## src/rtl/pipeline_stall_controller_if.sv

```systemverilog
// ============================================================================
// pipeline_stall_controller_if : hazard requests in, pipeline-register controls
//                                and stall/flush statistics out
// Rev 1.0
// ============================================================================
`default_nettype none

interface pipeline_stall_controller_if #(
   parameter int CNT_W = 16
);
   logic             hazard_req;
   logic             id_branch_taken;
   logic             mem_busy;
   logic             clear_stats;
   logic             pc_write;
   logic             if_id_write;
   logic             if_id_flush;
   logic             id_ex_bubble;
   logic [CNT_W-1:0] stall_count;
   logic [CNT_W-1:0] flush_count;
   logic             stall_timeout;

   modport master (
      output hazard_req, id_branch_taken, mem_busy, clear_stats,
      input  pc_write, if_id_write, if_id_flush, id_ex_bubble,
      input  stall_count, flush_count, stall_timeout
   );

   modport slave (
      input  hazard_req, id_branch_taken, mem_busy, clear_stats,
      output pc_write, if_id_write, if_id_flush, id_ex_bubble,
      output stall_count, flush_count, stall_timeout
   );
endinterface

`default_nettype wire

```

## src/rtl/pipeline_stall_controller.sv

```systemverilog
// ============================================================================
// pipeline_stall_controller : PC / IF-ID / ID-EX stall, flush and freeze control
// Rev 1.0
// ============================================================================
`default_nettype none

module pipeline_stall_controller #(
   parameter int CNT_W        = 16,
   parameter int MAX_STALL    = 8,
   parameter int FLUSH_CYCLES = 1
) (
   input  wire logic                   clk,
   input  wire logic                   rst_n,
   pipeline_stall_controller_if.slave  bus
);

   localparam int             c_run_w      = $clog2(MAX_STALL + 1);
   localparam logic [CNT_W-1:0] c_cnt_max  = '1;
   localparam logic [c_run_w-1:0] c_run_max  = c_run_w'(MAX_STALL);
   localparam logic [c_run_w-1:0] c_run_trip = c_run_w'(MAX_STALL - 1);
   localparam logic [3:0]     c_flush_load = 4'(FLUSH_CYCLES - 1);

   typedef enum logic [1:0] {
      RUN    = 2'd0,
      FLUSH  = 2'd1,
      STALL  = 2'd2,
      FREEZE = 2'd3
   } state_t;

   state_t               r_state;
   state_t               r_resume;
   state_t               w_state_nxt;
   state_t               w_resume_nxt;
   state_t               w_cur;
   logic [3:0]           r_flush_left;
   logic [3:0]           w_flush_left_nxt;
   logic [c_run_w-1:0]   r_stall_run;
   logic [CNT_W-1:0]     r_stall_count;
   logic [CNT_W-1:0]     r_flush_count;
   logic                 r_stall_timeout;
   logic                 w_flush_pending;
   logic                 w_stall_inc;
   logic                 w_flush_inc;
   logic                 w_pc_write;
   logic                 w_if_id_write;
   logic                 w_if_id_flush;
   logic                 w_id_ex_bubble;

   // A frozen cycle is transparent: decide as if still in the pre-freeze state.
   assign w_cur           = (r_state == FREEZE) ? r_resume : r_state;
   assign w_flush_pending = ((w_cur == FLUSH) || (w_cur == STALL)) && (r_flush_left != 4'd0);

   always_ff @(posedge clk or negedge rst_n) begin
      if (!rst_n) begin
         r_state      <= RUN;
         r_resume     <= RUN;
         r_flush_left <= 4'd0;
      end else begin
         r_state      <= w_state_nxt;
         r_resume     <= w_resume_nxt;
         r_flush_left <= w_flush_left_nxt;
      end
   end

   always_comb begin
      w_pc_write       = 1'b1;
      w_if_id_write    = 1'b1;
      w_if_id_flush    = 1'b0;
      w_id_ex_bubble   = 1'b0;
      w_state_nxt      = RUN;
      w_resume_nxt     = r_resume;
      w_flush_left_nxt = r_flush_left;
      w_stall_inc      = 1'b0;
      w_flush_inc      = 1'b0;

      if (bus.mem_busy) begin
         w_pc_write    = 1'b0;
         w_if_id_write = 1'b0;
         w_state_nxt   = FREEZE;
         w_resume_nxt  = w_cur;
      end else if (bus.hazard_req) begin
         // ID is held, so a branch seen now re-presents next cycle.
         w_pc_write     = 1'b0;
         w_if_id_write  = 1'b0;
         w_id_ex_bubble = 1'b1;
         w_stall_inc    = 1'b1;
         w_state_nxt    = STALL;
      end else if (w_flush_pending) begin
         w_if_id_flush    = 1'b1;
         w_flush_left_nxt = r_flush_left - 4'd1;
         w_state_nxt      = (r_flush_left == 4'd1) ? RUN : FLUSH;
      end else if (bus.id_branch_taken) begin
         w_if_id_flush    = 1'b1;
         w_flush_inc      = 1'b1;
         w_flush_left_nxt = c_flush_load;
         w_state_nxt      = (c_flush_load != 4'd0) ? FLUSH : RUN;
      end

      // Pipe must keep moving while in reset regardless of request inputs.
      if (!rst_n) begin
         w_pc_write     = 1'b1;
         w_if_id_write  = 1'b1;
         w_if_id_flush  = 1'b0;
         w_id_ex_bubble = 1'b0;
      end
   end

   always_ff @(posedge clk or negedge rst_n) begin
      if (!rst_n) begin
         r_stall_run <= '0;
      end else if (bus.mem_busy) begin
         r_stall_run <= r_stall_run;
      end else if (bus.hazard_req) begin
         if (r_stall_run != c_run_max) begin
            r_stall_run <= r_stall_run + 1'b1;
         end
      end else begin
         r_stall_run <= '0;
      end
   end

   always_ff @(posedge clk or negedge rst_n) begin
      if (!rst_n) begin
         r_stall_count   <= '0;
         r_flush_count   <= '0;
         r_stall_timeout <= 1'b0;
      end else if (bus.clear_stats) begin
         r_stall_count   <= '0;
         r_flush_count   <= '0;
         r_stall_timeout <= 1'b0;
      end else begin
         if (w_stall_inc && (r_stall_count != c_cnt_max)) begin
            r_stall_count <= r_stall_count + 1'b1;
         end
         if (w_flush_inc && (r_flush_count != c_cnt_max)) begin
            r_flush_count <= r_flush_count + 1'b1;
         end
         if (w_stall_inc && (r_stall_run >= c_run_trip)) begin
            r_stall_timeout <= 1'b1;
         end
      end
   end

   assign bus.pc_write      = w_pc_write;
   assign bus.if_id_write   = w_if_id_write;
   assign bus.if_id_flush   = w_if_id_flush;
   assign bus.id_ex_bubble  = w_id_ex_bubble;
   assign bus.stall_count   = r_stall_count;
   assign bus.flush_count   = r_flush_count;
   assign bus.stall_timeout = r_stall_timeout;

endmodule

`default_nettype wire
```

## src/flat_wrapper.sv

```systemverilog
// flat-port wrapper written by rule: the top's interface ports become plain ports
module pipeline_stall_controller_flat 
#(
   parameter int CNT_W        = 16,
   parameter int MAX_STALL    = 8,
   parameter int FLUSH_CYCLES = 1
)
  (clk, rst_n, bus_hazard_req, bus_id_branch_taken, bus_mem_busy, bus_clear_stats, bus_pc_write, bus_if_id_write, bus_if_id_flush, bus_id_ex_bubble, bus_stall_count, bus_flush_count, bus_stall_timeout);
  pipeline_stall_controller_if #(.CNT_W(CNT_W)) bus_i ();
  input  wire logic clk;
  input  wire logic rst_n;
  input wire logic [$bits(bus_i.hazard_req)-1:0] bus_hazard_req;
  input wire logic [$bits(bus_i.id_branch_taken)-1:0] bus_id_branch_taken;
  input wire logic [$bits(bus_i.mem_busy)-1:0] bus_mem_busy;
  input wire logic [$bits(bus_i.clear_stats)-1:0] bus_clear_stats;
  output wire logic [$bits(bus_i.pc_write)-1:0] bus_pc_write;
  output wire logic [$bits(bus_i.if_id_write)-1:0] bus_if_id_write;
  output wire logic [$bits(bus_i.if_id_flush)-1:0] bus_if_id_flush;
  output wire logic [$bits(bus_i.id_ex_bubble)-1:0] bus_id_ex_bubble;
  output wire logic [$bits(bus_i.stall_count)-1:0] bus_stall_count;
  output wire logic [$bits(bus_i.flush_count)-1:0] bus_flush_count;
  output wire logic [$bits(bus_i.stall_timeout)-1:0] bus_stall_timeout;
  assign bus_i.hazard_req = bus_hazard_req;
  assign bus_i.id_branch_taken = bus_id_branch_taken;
  assign bus_i.mem_busy = bus_mem_busy;
  assign bus_i.clear_stats = bus_clear_stats;
  assign bus_pc_write = bus_i.pc_write;
  assign bus_if_id_write = bus_i.if_id_write;
  assign bus_if_id_flush = bus_i.if_id_flush;
  assign bus_id_ex_bubble = bus_i.id_ex_bubble;
  assign bus_stall_count = bus_i.stall_count;
  assign bus_flush_count = bus_i.flush_count;
  assign bus_stall_timeout = bus_i.stall_timeout;
  pipeline_stall_controller #(.CNT_W(CNT_W), .MAX_STALL(MAX_STALL), .FLUSH_CYCLES(FLUSH_CYCLES)) u_core (.clk(clk), .rst_n(rst_n), .bus(bus_i));
endmodule
```

## config.mk

```make
export PLATFORM = asap7
export DESIGN_NAME = pipeline_stall_controller_flat
export DESIGN_NICKNAME = d
export VERILOG_FILES = /design/src/rtl/pipeline_stall_controller_if.sv /design/src/rtl/pipeline_stall_controller.sv /design/src/flat_wrapper.sv
export SDC_FILE = /design/constraint.sdc
export NUM_CORES = 1
export LEC_CHECK = 0
export ABC_AREA = 1
export BUFFER_PORTS_ARGS = -buffer_cell BUFx2_ASAP7_75t_R
export CAP_MARGIN = 5
export CORE_ASPECT_RATIO = 0.5
export CORE_MARGIN = 2
export CORE_UTILIZATION = 50
export CORNER = TC
export CTS_CLUSTER_SIZE = 12
export DETAILED_ROUTE_END_ITERATION = 10
export PLACE_DENSITY = 0.76
export SLEW_MARGIN = 25
export SYNTH_ARGS = -nofsm -noshare
export SYNTH_HDL_FRONTEND = slang
export SYNTH_SLANG_ARGS = --single-unit
```

## constraint.sdc

```tcl
# times in ps, capacitances in fF
create_clock -name clk -period 510 [get_ports clk]
set_input_delay 51 -clock clk [delete_from_list [all_inputs] [get_ports clk]]
set_output_delay 51 -clock clk [all_outputs]
set_load 2 [all_outputs]
```

# --- Word-level counts from Yosys, hierarchy flattened ---
# Cells that the tools add are included.
totals:
  ff_bits: 45
  input_bits: 6
  output_inout_bits: 37
  word_cells: 63
op_classes:
  add_sub_neg: 4
  n_lt_le_gt_ge: 1
  eq_ne: 8
  n_mux: 29
  bitwise: 2
  n_reduce_logical: 12
op_table:
  columns: ["operator", "count"]
  rows:
  - ["$mux W16", 4]
  - ["$add A16 B1 Y16 const B", 2]
  - ["$ne A16 B16 Y1 const B", 2]
  - ["$mux W1", 17]
  - ["$mux W4", 4]
  - ["$mux W2", 4]
  - ["$reduce_bool A2 Y1", 4]
  - ["$add A4 B1 Y4 const B", 1]
  - ["$eq A2 B2 Y1 const B", 2]
  - ["$eq A4 B1 Y1 const B", 1]
  - ["$ge A4 B3 Y1 const B", 1]
  - ["$logic_and A1 B1 Y1", 4]
  - ["$ne A4 B4 Y1 const B", 1]
  - ["$reduce_bool A4 Y1", 1]
  - ["$sub A4 B1 Y4 const B", 1]
  - ["$reduce_and A3 Y1", 1]
  - ["$eq A2 B1 Y1 const B", 1]
  - ["$ne A2 B1 Y1 const B", 1]
  - ["$not A1 Y1", 2]
  - ["$reduce_and A2 Y1", 1]
  - ["$logic_or A1 B1 Y1", 1]

# --- Longest topological paths before layout ---
# Gate-level depths: netlist of run 1.
depth:
  word_depth: 11
  depth_mapped: 9
  ltp_nobuf: 8

# --- Worst setup path before layout of run 1 ---
# Ideal clock, no wire load.
synth_path:
  kind: "reg-to-reg"
  start: "register u_core.r_stall_count[0] (netlist: u_core.bus.stall_count[0])"
  end: "register u_core.r_stall_count[10] (netlist: u_core.bus.stall_count[10])"
  setup_time_ps: 27.1
  arrival_ps: 280.6
  t_required_ps: 482.9
  slack_ps: 202.3
  stages_incl_launch_ff: 9
  path_buffers: 0
  synth_period_minus_slack_ps: 307.7
  path_cell_list: "DFFASRHQNx1 NOR2x2 NAND2x2 NOR2x2 NAND2x2 OAI21x1 INVx6 NAND2x2 OAI21x1"
synth_via:
  elab_chain_len: 3
  word_cells_on_any_way: 6
  classes_between: "add/sub (1); eq/ne (1); mux (2); reduce/logical (2)"
synth_lines:
  columns: ["item", "line", "source"]
  rows:
  - ["start, declared", "pipeline_stall_controller.sv:38", "logic [CNT_W-1:0] r_stall_count;"]
  - ["start signal, assigned", "pipeline_stall_controller.sv:133", "r_stall_count <= r_stall_count + 1'b1;"]
  - ["$add A16 B1 Y16 or $ne A16 B16 Y1 (tied branches)", "pipeline_stall_controller.sv:133, pipeline_stall_controller.sv:132", null]
  - ["$mux W16 or $logic_and A1 B1 Y1 (tied branches)", "pipeline_stall_controller.sv:132", "if (w_stall_inc && (r_stall_count != c_cnt_max)) begin"]
  - ["$mux W16 or $reduce_bool A2 Y1 (tied branches)", null, null]
# Several ways; a longest one is shown, not always the timed one. The select of a mux whose other input is x is not followed.
# A chain may end at the register's enable or synchronous reset.

# --- Worst setup path after layout of run 1 ---
layout_path:
  start: "register u_core.r_flush_left[0]"
  end: "output port bus_if_id_flush"
layout_via:
  elab_chain_len: 6
layout_lines:
  columns: ["item", "line", "source"]
  rows:
  - ["start, declared", "pipeline_stall_controller.sv:35", "logic [3:0] r_flush_left;"]
  - ["start signal, assigned", "pipeline_stall_controller.sv:61", "r_flush_left <= w_flush_left_nxt;"]
  - ["$reduce_bool A4 Y1", "pipeline_stall_controller.sv:51", "assign w_flush_pending = ((w_cur == FLUSH) || (w_cur == STALL)) && (r_flush_left != 4'd0);"]
  - ["$logic_and A1 B1 Y1", "pipeline_stall_controller.sv:51", null]
  - ["$mux W1", "pipeline_stall_controller.sv:88", "end else if (w_flush_pending) begin"]
  - ["$mux W1", "pipeline_stall_controller.sv:81", "end else if (bus.hazard_req) begin"]
  - ["$mux W1", "pipeline_stall_controller.sv:76", "if (bus.mem_busy) begin"]
  - ["$mux W1", "pipeline_stall_controller.sv:100", "if (!rst_n) begin"]
  - ["end, declared", "flat_wrapper.sv:18", "output wire logic [$bits(bus_i.if_id_flush)-1:0] bus_if_id_flush;"]
# Every way passes these cells.

==> impl_results.md, run 1 <==
* Outcome: completed
* TritonCTS clock tree: done
* Non-Filler Instances at approximately 460
* Avg Inst Size Synth at around 0.13 um^2
* Dpl ws at 179.7 ps
* Primary FF master, synth: DFFASRHQNx1
* Mapped Cells at around 330
* Final period utilization at 70.91%
* Startpoint types: register
* DR pass1 iterations at 4
* Hold WC Path Type: in2async
* Die width at between 15 and 20 um
* Final wirelength at approximately 770 um
* Via density per instance at about 6.3
* Relative slew slack at 66.01%
* Io pins at 43
* CP Capture Point: bus_if_id_flush
* Worst-Skew Late Latency at around 57 ps
* Hold WS at around 13 ps
* Dpl cells at ~450
* CTS Buf Count at 5
* Commonest non-fill, non-tap cell in the layout: NAND2x1
* Crit end category: output port
* Yosys top cell by area: DFFASRHQNx1
* Critical path type: reg2out
* Dpl hpwl at around 610 um
* Post-CTS sizing at 0
* GRT Overall Usage at between 5 and 6%
* Worst R2R End: u_core.bus.stall_count[12]
* Routed Antenna Nets at 0
* R2r startpoint: u_core.bus.stall_count[1]
* CP startpoint: u_core.r_flush_left[0]
* Synth top area share at between 30% and 40%
* Most frequent cells in the layout: NAND2x1, DFFASRHQNx1, TIEHIx1
* Worst Tran Pin Value at between 100 and 150 ps
* Skew final at between 3 and 4 ps
* Core area at 81.49 um^2
* DRC Markers at 0
* # H-tree levels at 2
* Row Count at 23
* Power Density at 3791 mW/mm^2
* Synth-to-Final Area Change at 15.66%
* Arrival time worst endpoint at 311 ps
* Reg2Reg Depth at 8
* Routability cong. at 0.5417
* Drt wl/cell at roughly 1.7 um
* CTS Sinks at 45
* # diodes at 0
* Layout cell share with drive strength beyond 1 at 26.20%
* Worst-path clk slew at between 20 and 25 ps
* Die height at 10.59 um
* Post-synthesis sequential area ratio at between 30% and 40%
* First-pass GRT wire length at 1281 um
* Largest cells by area after synthesis: DFFASRHQNx1, NAND2x1, NOR2x1
* Synth cell types at 31
* CP max FO at 6
* Layout Nets at between 400 and 500
* R2R Setup Slk at 182 ps
* RSZ-0062 raised after global routing: false
* Gr ovfl total at 0
* VDD IR max at between 2 and 2.5 mV
* Leak pwr at about 37 nW
* Die Footprint at ~180 um^2
* Initial Utilization at between 50% and 60%
* Synth warnings at 1
* # port buffers at between 40 and 50
* Fin crit period at ~360 ps
* Fin Setup TNS at 0 ps
* DR vias at 2912
* Final hold vios at 0
* Starting DRT DRC Count at 88
* Netlist Area Pre-Place at around 43 um^2
* FMAX at roughly 2.8 GHz
* Final setup margin at about 150 ps
* Largest net degree at the start of global routing at 32
* Vias in the first global route at roughly 2700
* # setup viols final at 0
* Slew Limit Fails at 0
* Max Cap Violations at 0
* Worst EP required at approximately 460 ps
* Clock root buffer: BUFx4
* Max clock buf depth at 2
* Ys async rst share at between 90% and 100%
* Seq cells post-synth at 45
-- final cells by class --
type / count / area (um^2)
Fill cell: 436 / 31.20
Multi-Input combinational cell: 222 / 23.27
Sequential cell: 45 / 17.06
Timing Repair Buffer: 44 / 3.222
Inverter: 53 / 2.668
Tie cell: 45 / 1.968
Tap cell: 46 / 1.341
Clock buffer: 7 / 0.7582
-- report_power, final --
part	total (mW)	internal (mW)	switching, mW
clock	0.0589	0.0263	0.0326
sequential	0.0791	0.0712	0.00786
combinational	0.0526	0.0201	0.0325
total	0.191	0.118	0.0730
-- per-stage QoR --
step | util (%) | area [um^2] | power (mW)
floorplan | - | 45.40 | 0.1259
global placement | 60.69 | 49.46 | 0.1329
detailed placement | 60.69 | 49.46 | 0.1338
CTS | 61.71 | 50.29 | 0.1917
global route | 61.71 | 50.29 | 0.1983
finish | 61.71 | 50.29 | 0.1906
-- worst min path at each step --
stage	startpoint	end	slack [ps]	cells past startpoint
global placement	u_core.r_flush_left[3]	u_core.r_flush_left[3]	59	1
CTS	rst_n	u_core.bus.flush_count[11]	15	2
detailed placement	u_core.r_flush_left[3]	u_core.r_flush_left[3]	59	1
global route	rst_n	u_core.bus.flush_count[11]	14	2
floorplan	rst_n	u_core.bus.flush_count[0]	30	0
finish	rst_n	u_core.bus.flush_count[11]	13	2
-- registers in the layout, indices dropped and copies added, names as in the netlist --
name,count
u_core.r_flush_left,4
u_core.r_resume,2
u_core.bus.stall_count,16
u_core.bus.flush_count,16
u_core.r_stall_run,4
u_core.bus.stall_timeout,1
u_core.r_state,2
-- logic make-up after synthesis --
logic type	count (synthesis)	synth area share [%]
and+or+nand+nor	136	29.68
AOI/OAI and AO/OA	68	17.20
buffers and inverters	57	7.143
DFF	45	39.24
xor gates and xnor gates	18	6.640
other	1	0.1006
-- Yosys cell counts, drive strengths merged (2+ instances only) --
master / number
BUF: 4
OR2: 4
AO21: 16
OR3: 4
OAI21: 20
AND4: 4
XNOR2: 2
AND2: 11
DFFASRHQN: 45
NOR3: 3
AOI21: 25
AND3: 5
NOR2: 40
OA21: 5
NAND2: 61
INV: 53
NAND3: 3
XOR2: 16
-- worst max-delay path, cell delays in order (launching register included) --
cell         delay (ps)
DFFASRHQNx1          83
AND4x1               45
INVx1                18
NAND2x1              24
AOI21x1              30
AND2x2               30
BUFx2                22
-- layer usage --
metal	global-route usage (%)	wire, um	vias up
M1	-	-	1147
M2	11.59	294	1584
M3	10.70	376	148
M4	2.028	73	33
M5	1.440	21	0
M6	0	0	0
M7	0	0	-
-- timing repair --
| action | 4_1_cts | 5_1_grt |
|---|---|---|
| endpoints found under the hold margin | 3 | 0 |
| hold buffers | 1 | 0 |
| setup buffers | 0 | 0 |
(Power assumes the default switching activity.)
==> run 2: changes to the inputs <==
==> constraint.sdc (replaced) <==
# times in ps, capacitances in fF
create_clock -name clk -period 350 [get_ports clk]
set_input_delay 35 -clock clk [delete_from_list [all_inputs] [get_ports clk]]
set_output_delay 35 -clock clk [all_outputs]
set_load 2 [all_outputs]
==> impl_results.md, run 2 (synthesis results as in run 1) <==
* Outcome: completed
* Io pins at between 40 and 50
* Worst R2R End: u_core.bus.stall_count[6]
* M3 wire length at 417 um
* Die Footprint at about 180 um^2
* RSZ-0062 raised after global routing: false
* Slew Limit Fails at 0
* Skew final at ~3.6 ps
* Startpoint types: register
* Die height at ~11 um
* Clock root buffer: BUFx4
* WP buf/inv at 1
* Fin crit period at 336.0 ps
* Final hold vios at 0
* CTS Sinks at between 40 and 50
* Tot Pwr at ~0.28 mW
* # port buffers at 42
* Routability cong. at between 0.5 and 0.6
* TritonCTS clock tree: done
* M2 WL at roughly 310 um
* First-pass GRT wire length at 1315 um
* Hold WC Path Type: in2reg
* Power Density at between 5000 and 6000 mW/mm^2
* Synth-to-Final Area Change at 17.77%
* Dpl hpwl at around 620 um
* Vias in the first global route at 2762
* Stages on the worst setup path at 6
* Critical path type: reg2out
* DRC Markers at 0
* Worst-Skew Late Latency at between 50 and 60 ps
* GRT Overall Usage at under 10%
* Post-CTS sizing at 0
* CTS Buf Count at 5
* Worst Tran Pin Value at 101.2 ps
* Final wirelength at around 800 um
* Crit-path cells: AOI21x1, XNOR2x2, NAND2x1, AOI21x1, AND2x2, BUFx2
* Crit end category: output port
* Arrival time worst endpoint at between 300 and 400 ps
* Final period utilization at between 90% and 100%
* Fin Setup TNS at 0 ps
* CP startpoint: u_core.r_state[1]
* VDD IR max at about 3.4 mV
* Commonest non-fill, non-tap cell in the layout: NAND2x1
* CP max FO at 5
* Relative slew slack at slightly below 70%
* Worst EP required at roughly 320 ps
* Most used cell, CP: AOI21x1
* Max clock buf depth at 2
* M4 Routed Length at between 60 and 70 um
* R2r startpoint: u_core.bus.stall_count[1]
* Row Count at 23
* Worst-path clk slew at 25 ps
* Leak pwr at about 38 nW
* Max Cap Violations at 0
* DR vias at between 2000 and 3000
* DR pass1 iterations at 4
* Routed Antenna Nets at 0
* Initial Utilization at between 50% and 60%
* Die width at about 17 um
* # setup viols final at 0
* Most frequent cells in the layout: NAND2x1, BUFx2, DFFASRHQNx1, TIEHIx1, INVx1
* CP max-delay cell: DFFASRHQNx1
* Starting DRT DRC Count at 36
* Via density per instance at ~6.2
* Layout cell share with drive strength beyond 1 at ~28%
* Reg2Reg Depth at 8
* Gr ovfl total at 0
* Largest net degree at the start of global routing at 30
* Core area at 81.49 um^2
* CP peak stage delay at just over 70 ps
* Layout Nets at 433
* Drt wl/cell at roughly 1.7 um
* CP Capture Point: bus_if_id_flush
* FMAX at roughly 3.0 GHz
* Top delay family on crit path: flip-flops
* R2R Setup Slk at between 30 and 40 ps
* # diodes at 0
* # H-tree levels at 2
## run 2: changes by cell type in the layout (fill, tap and decap cells not counted), sizes merged
cell / previous run / this run
BUF: 51 / 63
## run 2: what timing repair did
item                       CTS  global route
hold buffers                 1             1
hold endpoints to repair    16             1
setup endpoints to repair    0             1
setup buffers                0             8
## run 2: report_power, final
| part | internal, mW | switching [mW] |
|---|---|---|
| combinational | 0.0362 | 0.0526 |
| sequential | 0.104 | 0.00972 |
| clock | 0.0344 | 0.0478 |
| total | 0.174 | 0.110 |
## run 2: how the worst min path moves through the flow
stage	startpoint	end	slack (ps)	depth (start not counted)
6_report	bus_hazard_req	u_core.r_state[1]	8	3
3_3_place_gp	rst_n	u_core.bus.flush_count[11]	50	1
3_5_place_dp	rst_n	u_core.bus.flush_count[11]	51	1
2_1_floorplan	rst_n	u_core.bus.flush_count[0]	14	0
5_1_grt	bus_mem_busy	u_core.r_state[0]	6	2
4_1_cts	rst_n	u_core.bus.flush_count[11]	0.2	2
## run 2: per-stage QoR
stage,utilization [%],cell area (um^2),setup WS (ps),cells,hold WS (ps)
final,62.84,51.21,13.98,474,7.945
after global routing,62.84,51.21,1.067,474,6.383
after floorplan,-,45.40,42.33,369,13.84
after CTS,61.89,50.43,0.2626,465,0.2453
after global placement,60.91,49.63,42.98,456,50.09
after detailed placement,60.91,49.63,34.93,456,51.03
## run 2: per-layer routing
layer  vias up  GRT usage (%)  share of wire, %
M7           -              0                 0
M4          31          1.817               7.6
M2        1624          11.85                38
M3         136          11.05                51
M1        1170              -                 -
M5           0          1.622               3.3
M6           0              0                 0
## run 2: cell type report
type,instances,area (um^2)
clock buffer,8,0.7290
fill,451,30.28
inverter,53,2.668
multi-input combinational,222,23.27
sequential,45,17.06
tap,46,1.341
tie,45,1.968
timing repair buffer,55,4.170
## run 2: worst min-delay path: cells and delay by family
kind | cells | cell delay (ps)
AND/OR/NAND/NOR | 1 | 12
buffers and inverters | 2 | 32
==> run 3: changes to the inputs <==
--- a/config.mk
+++ b/config.mk
@@ -5,7 +5,6 @@
 export SDC_FILE = /design/constraint.sdc
 export NUM_CORES = 1
 export LEC_CHECK = 0
-export ABC_AREA = 1
 export BUFFER_PORTS_ARGS = -buffer_cell BUFx2_ASAP7_75t_R
 export CAP_MARGIN = 5
 export CORE_ASPECT_RATIO = 0.5
@@ -14,7 +13,7 @@
 export CORNER = TC
 export CTS_CLUSTER_SIZE = 12
 export DETAILED_ROUTE_END_ITERATION = 10
-export PLACE_DENSITY = 0.76
+export PLACE_DENSITY = 0.77
 export SLEW_MARGIN = 25
 export SYNTH_ARGS = -nofsm -noshare
 export SYNTH_HDL_FRONTEND = slang
==> impl_results.md, run 3 <==
* Largest net degree at the start of global routing at 27
* TritonCTS clock tree: done
* Routed Antenna Nets at 0
* Synth cell types at 29
* Fin crit period at ~330 ps
* Outcome: completed
* Initial Utilization at a little over half
* Final period utilization at 94.96%
* Synth top area share at between 40% and 50%
* Layout Nets at 372
* Post-CTS Hold Buffers at 1
* RSZ-0062 raised after global routing: false
* Hold WS at 2.002 ps
* # fillers at about 430
* Startpoint types: register
* # H-tree levels at 2
* CTS Sinks at 45
* GRT Overall Usage at under 10%
* Seq cells post-synth at 45
* Post-synth top cells: INVx1, DFFASRHQNx1, AO21x1
* Synth-to-Final Area Change at 17.53%
* Final hold vios at 0
* Final wirelength at approximately 750 um
* Gr ovfl total at 0
* # setup viols final at 0
* CTS Buf Count at 5
* First-pass GRT wire length at about 1200 um
* Row Count at 22
* CP max-delay cell: DFFASRHQNx1
* Io pins at 43
* Worst Tran Pin Value at about 110 ps
* Postcts setup bufs at 0
* Starting DRT DRC Count at ~110
* Post-synthesis sequential area ratio at 44.79%
* # diodes at 0
* M4 Routed Length at 66 um
* Vias in the first global route at between 2000 and 3000
* Max Cap Violations at 0
* DRC Markers at 0
* CP max FO at 7
* Netlist Area Pre-Place at approximately 38 um^2
* Slew Limit Fails at 0
* Tot Pwr at between 0.3 and 0.4 mW
* Avg Inst Size Synth at 0.1365 um^2
* # port buffers at 42
* Die height at ~10 um
* Arrival time worst endpoint at around 300 ps
* Largest cells by area after synthesis: DFFASRHQNx1, INVx1, OAI21x1
* Die width at about 16 um
* Most frequent cells in the layout: INVx1, DFFASRHQNx1, TIEHIx1
* Skew final at approximately 3.8 ps
* Leak pwr at about 32 nW
* Via density per instance at between 6 and 7
* Routability cong. at 0.5459
* Non-Filler Instances at roughly 410
* Worst EP required at about 320 ps
* Primary FF master, synth: DFFASRHQNx1
* Yosys top cell by area: DFFASRHQNx1
* CP peak stage delay at roughly 83 ps
* M3 wire length at 381 um
* Dpl cells at around 400
* Crit end category: output port
* Relative slew slack at approximately 67%
* Fin Setup TNS at 0 ps
* DR vias at 2800
* Layout cell share with drive strength beyond 1 at 26.16%
* Critical path type: reg2out
* VDD IR max at ~4.3 mV
* Core area at about 73 um^2
* Hold WC Path Type: in2async
* Final Core Density at between 60 and 70%
* Clock root buffer: BUFx4
* Count leader, synth: INVx1
* Mapped Cells at ~280
* Power Density at a little over 7000 mW/mm^2
* Worst-Skew Late Latency at roughly 58 ps
* Post-CTS sizing at 0
* M2 WL at about 290 um
* DR pass1 iterations at 3
* Ys async rst share at 100.0%
* Dpl hpwl at 573 um
* Synth warnings at 1
* Commonest non-fill, non-tap cell in the layout: INVx1
* Worst-path clk slew at 26 ps
* Crit-path cells: AND4x1, AOI211x1, BUFx3, OA211x2, BUFx2
* Die Footprint at ~170 um^2
* Max clock buf depth at 2
* FMAX at about 3 GHz
* Drt wl/cell at approximately 1.8 um
[run 3: stage by stage]
step,worst slack [ps],cell area (um^2)
after floorplan,54.15,40.01
after global placement,47.65,43.83
after detailed placement,42.49,43.83
after CTS,16.44,44.76
after global routing,10.09,44.76
final,17.65,44.76
[run 3: per-layer routing]
metal | share of wire [%] | vias to the layer above | track usage, %
M7 | 0 | - | 0
M6 | 0 | 0 | 0
M5 | 2.4 | 0 | 1.229
M4 | 8.8 | 30 | 2.158
M3 | 51 | 151 | 11.53
M2 | 38 | 1541 | 12.41
M1 | - | 1078 | -
[run 3: path summary, 6_finish.rpt]
check                      slack, ps                      start  cells after the start                    endpoint
min in group clk                   3            bus_clear_stats                      2    u_core.bus.stall_timeout
max in group asynchronous        253                      rst_n                      3  u_core.bus.stall_count[12]
min                                2                      rst_n                      2      u_core.r_flush_left[3]
max reg2reg                       41  u_core.bus.flush_count[2]                      5  u_core.bus.flush_count[13]
min reg2reg                       57   u_core.bus.stall_timeout                      1    u_core.bus.stall_timeout
max                               18     u_core.r_flush_left[1]                      5             bus_if_id_flush
[run 3: area by class of cell]
type,count,area [um^2],share of cell area [%]
inverter,47,2.056,4.593
tie,45,1.968,4.397
clock buffer,6,0.7144,1.596
sequential,45,17.06,38.11
multi-input combinational,172,17.79,39.74
tap,44,1.283,2.866
clock inverter,2,0.1458,0.3257
timing repair buffer,50,3.747,8.371
[run 3: critical path, delay by kind of cell, from the launching register on]
kind	cells	cell delay (ps)
simple gates	1	41
buf+inv	2	59
flops	1	83
compound gates	2	56
[run 3: cells by family (layout without fill, tap and decap cells)]
group	Yosys count	in the layout	synth area share [%]
compound gates	64	64	18.80
simple gates	101	101	24.96
flops	45	45	44.79
other cells	1	45	0.1149
xor+xnor	7	7	2.948
buf+inv	61	105	8.384
[run 3: where the power goes]
group | leakage [nW] | switching [mW] | total (mW) | internal (mW)
logic | 24.7 | 0.0529 | 0.0947 | 0.0418
registers | 6.64 | 0.0184 | 0.134 | 0.115
clock network | 1.06 | 0.0510 | 0.0913 | 0.0403
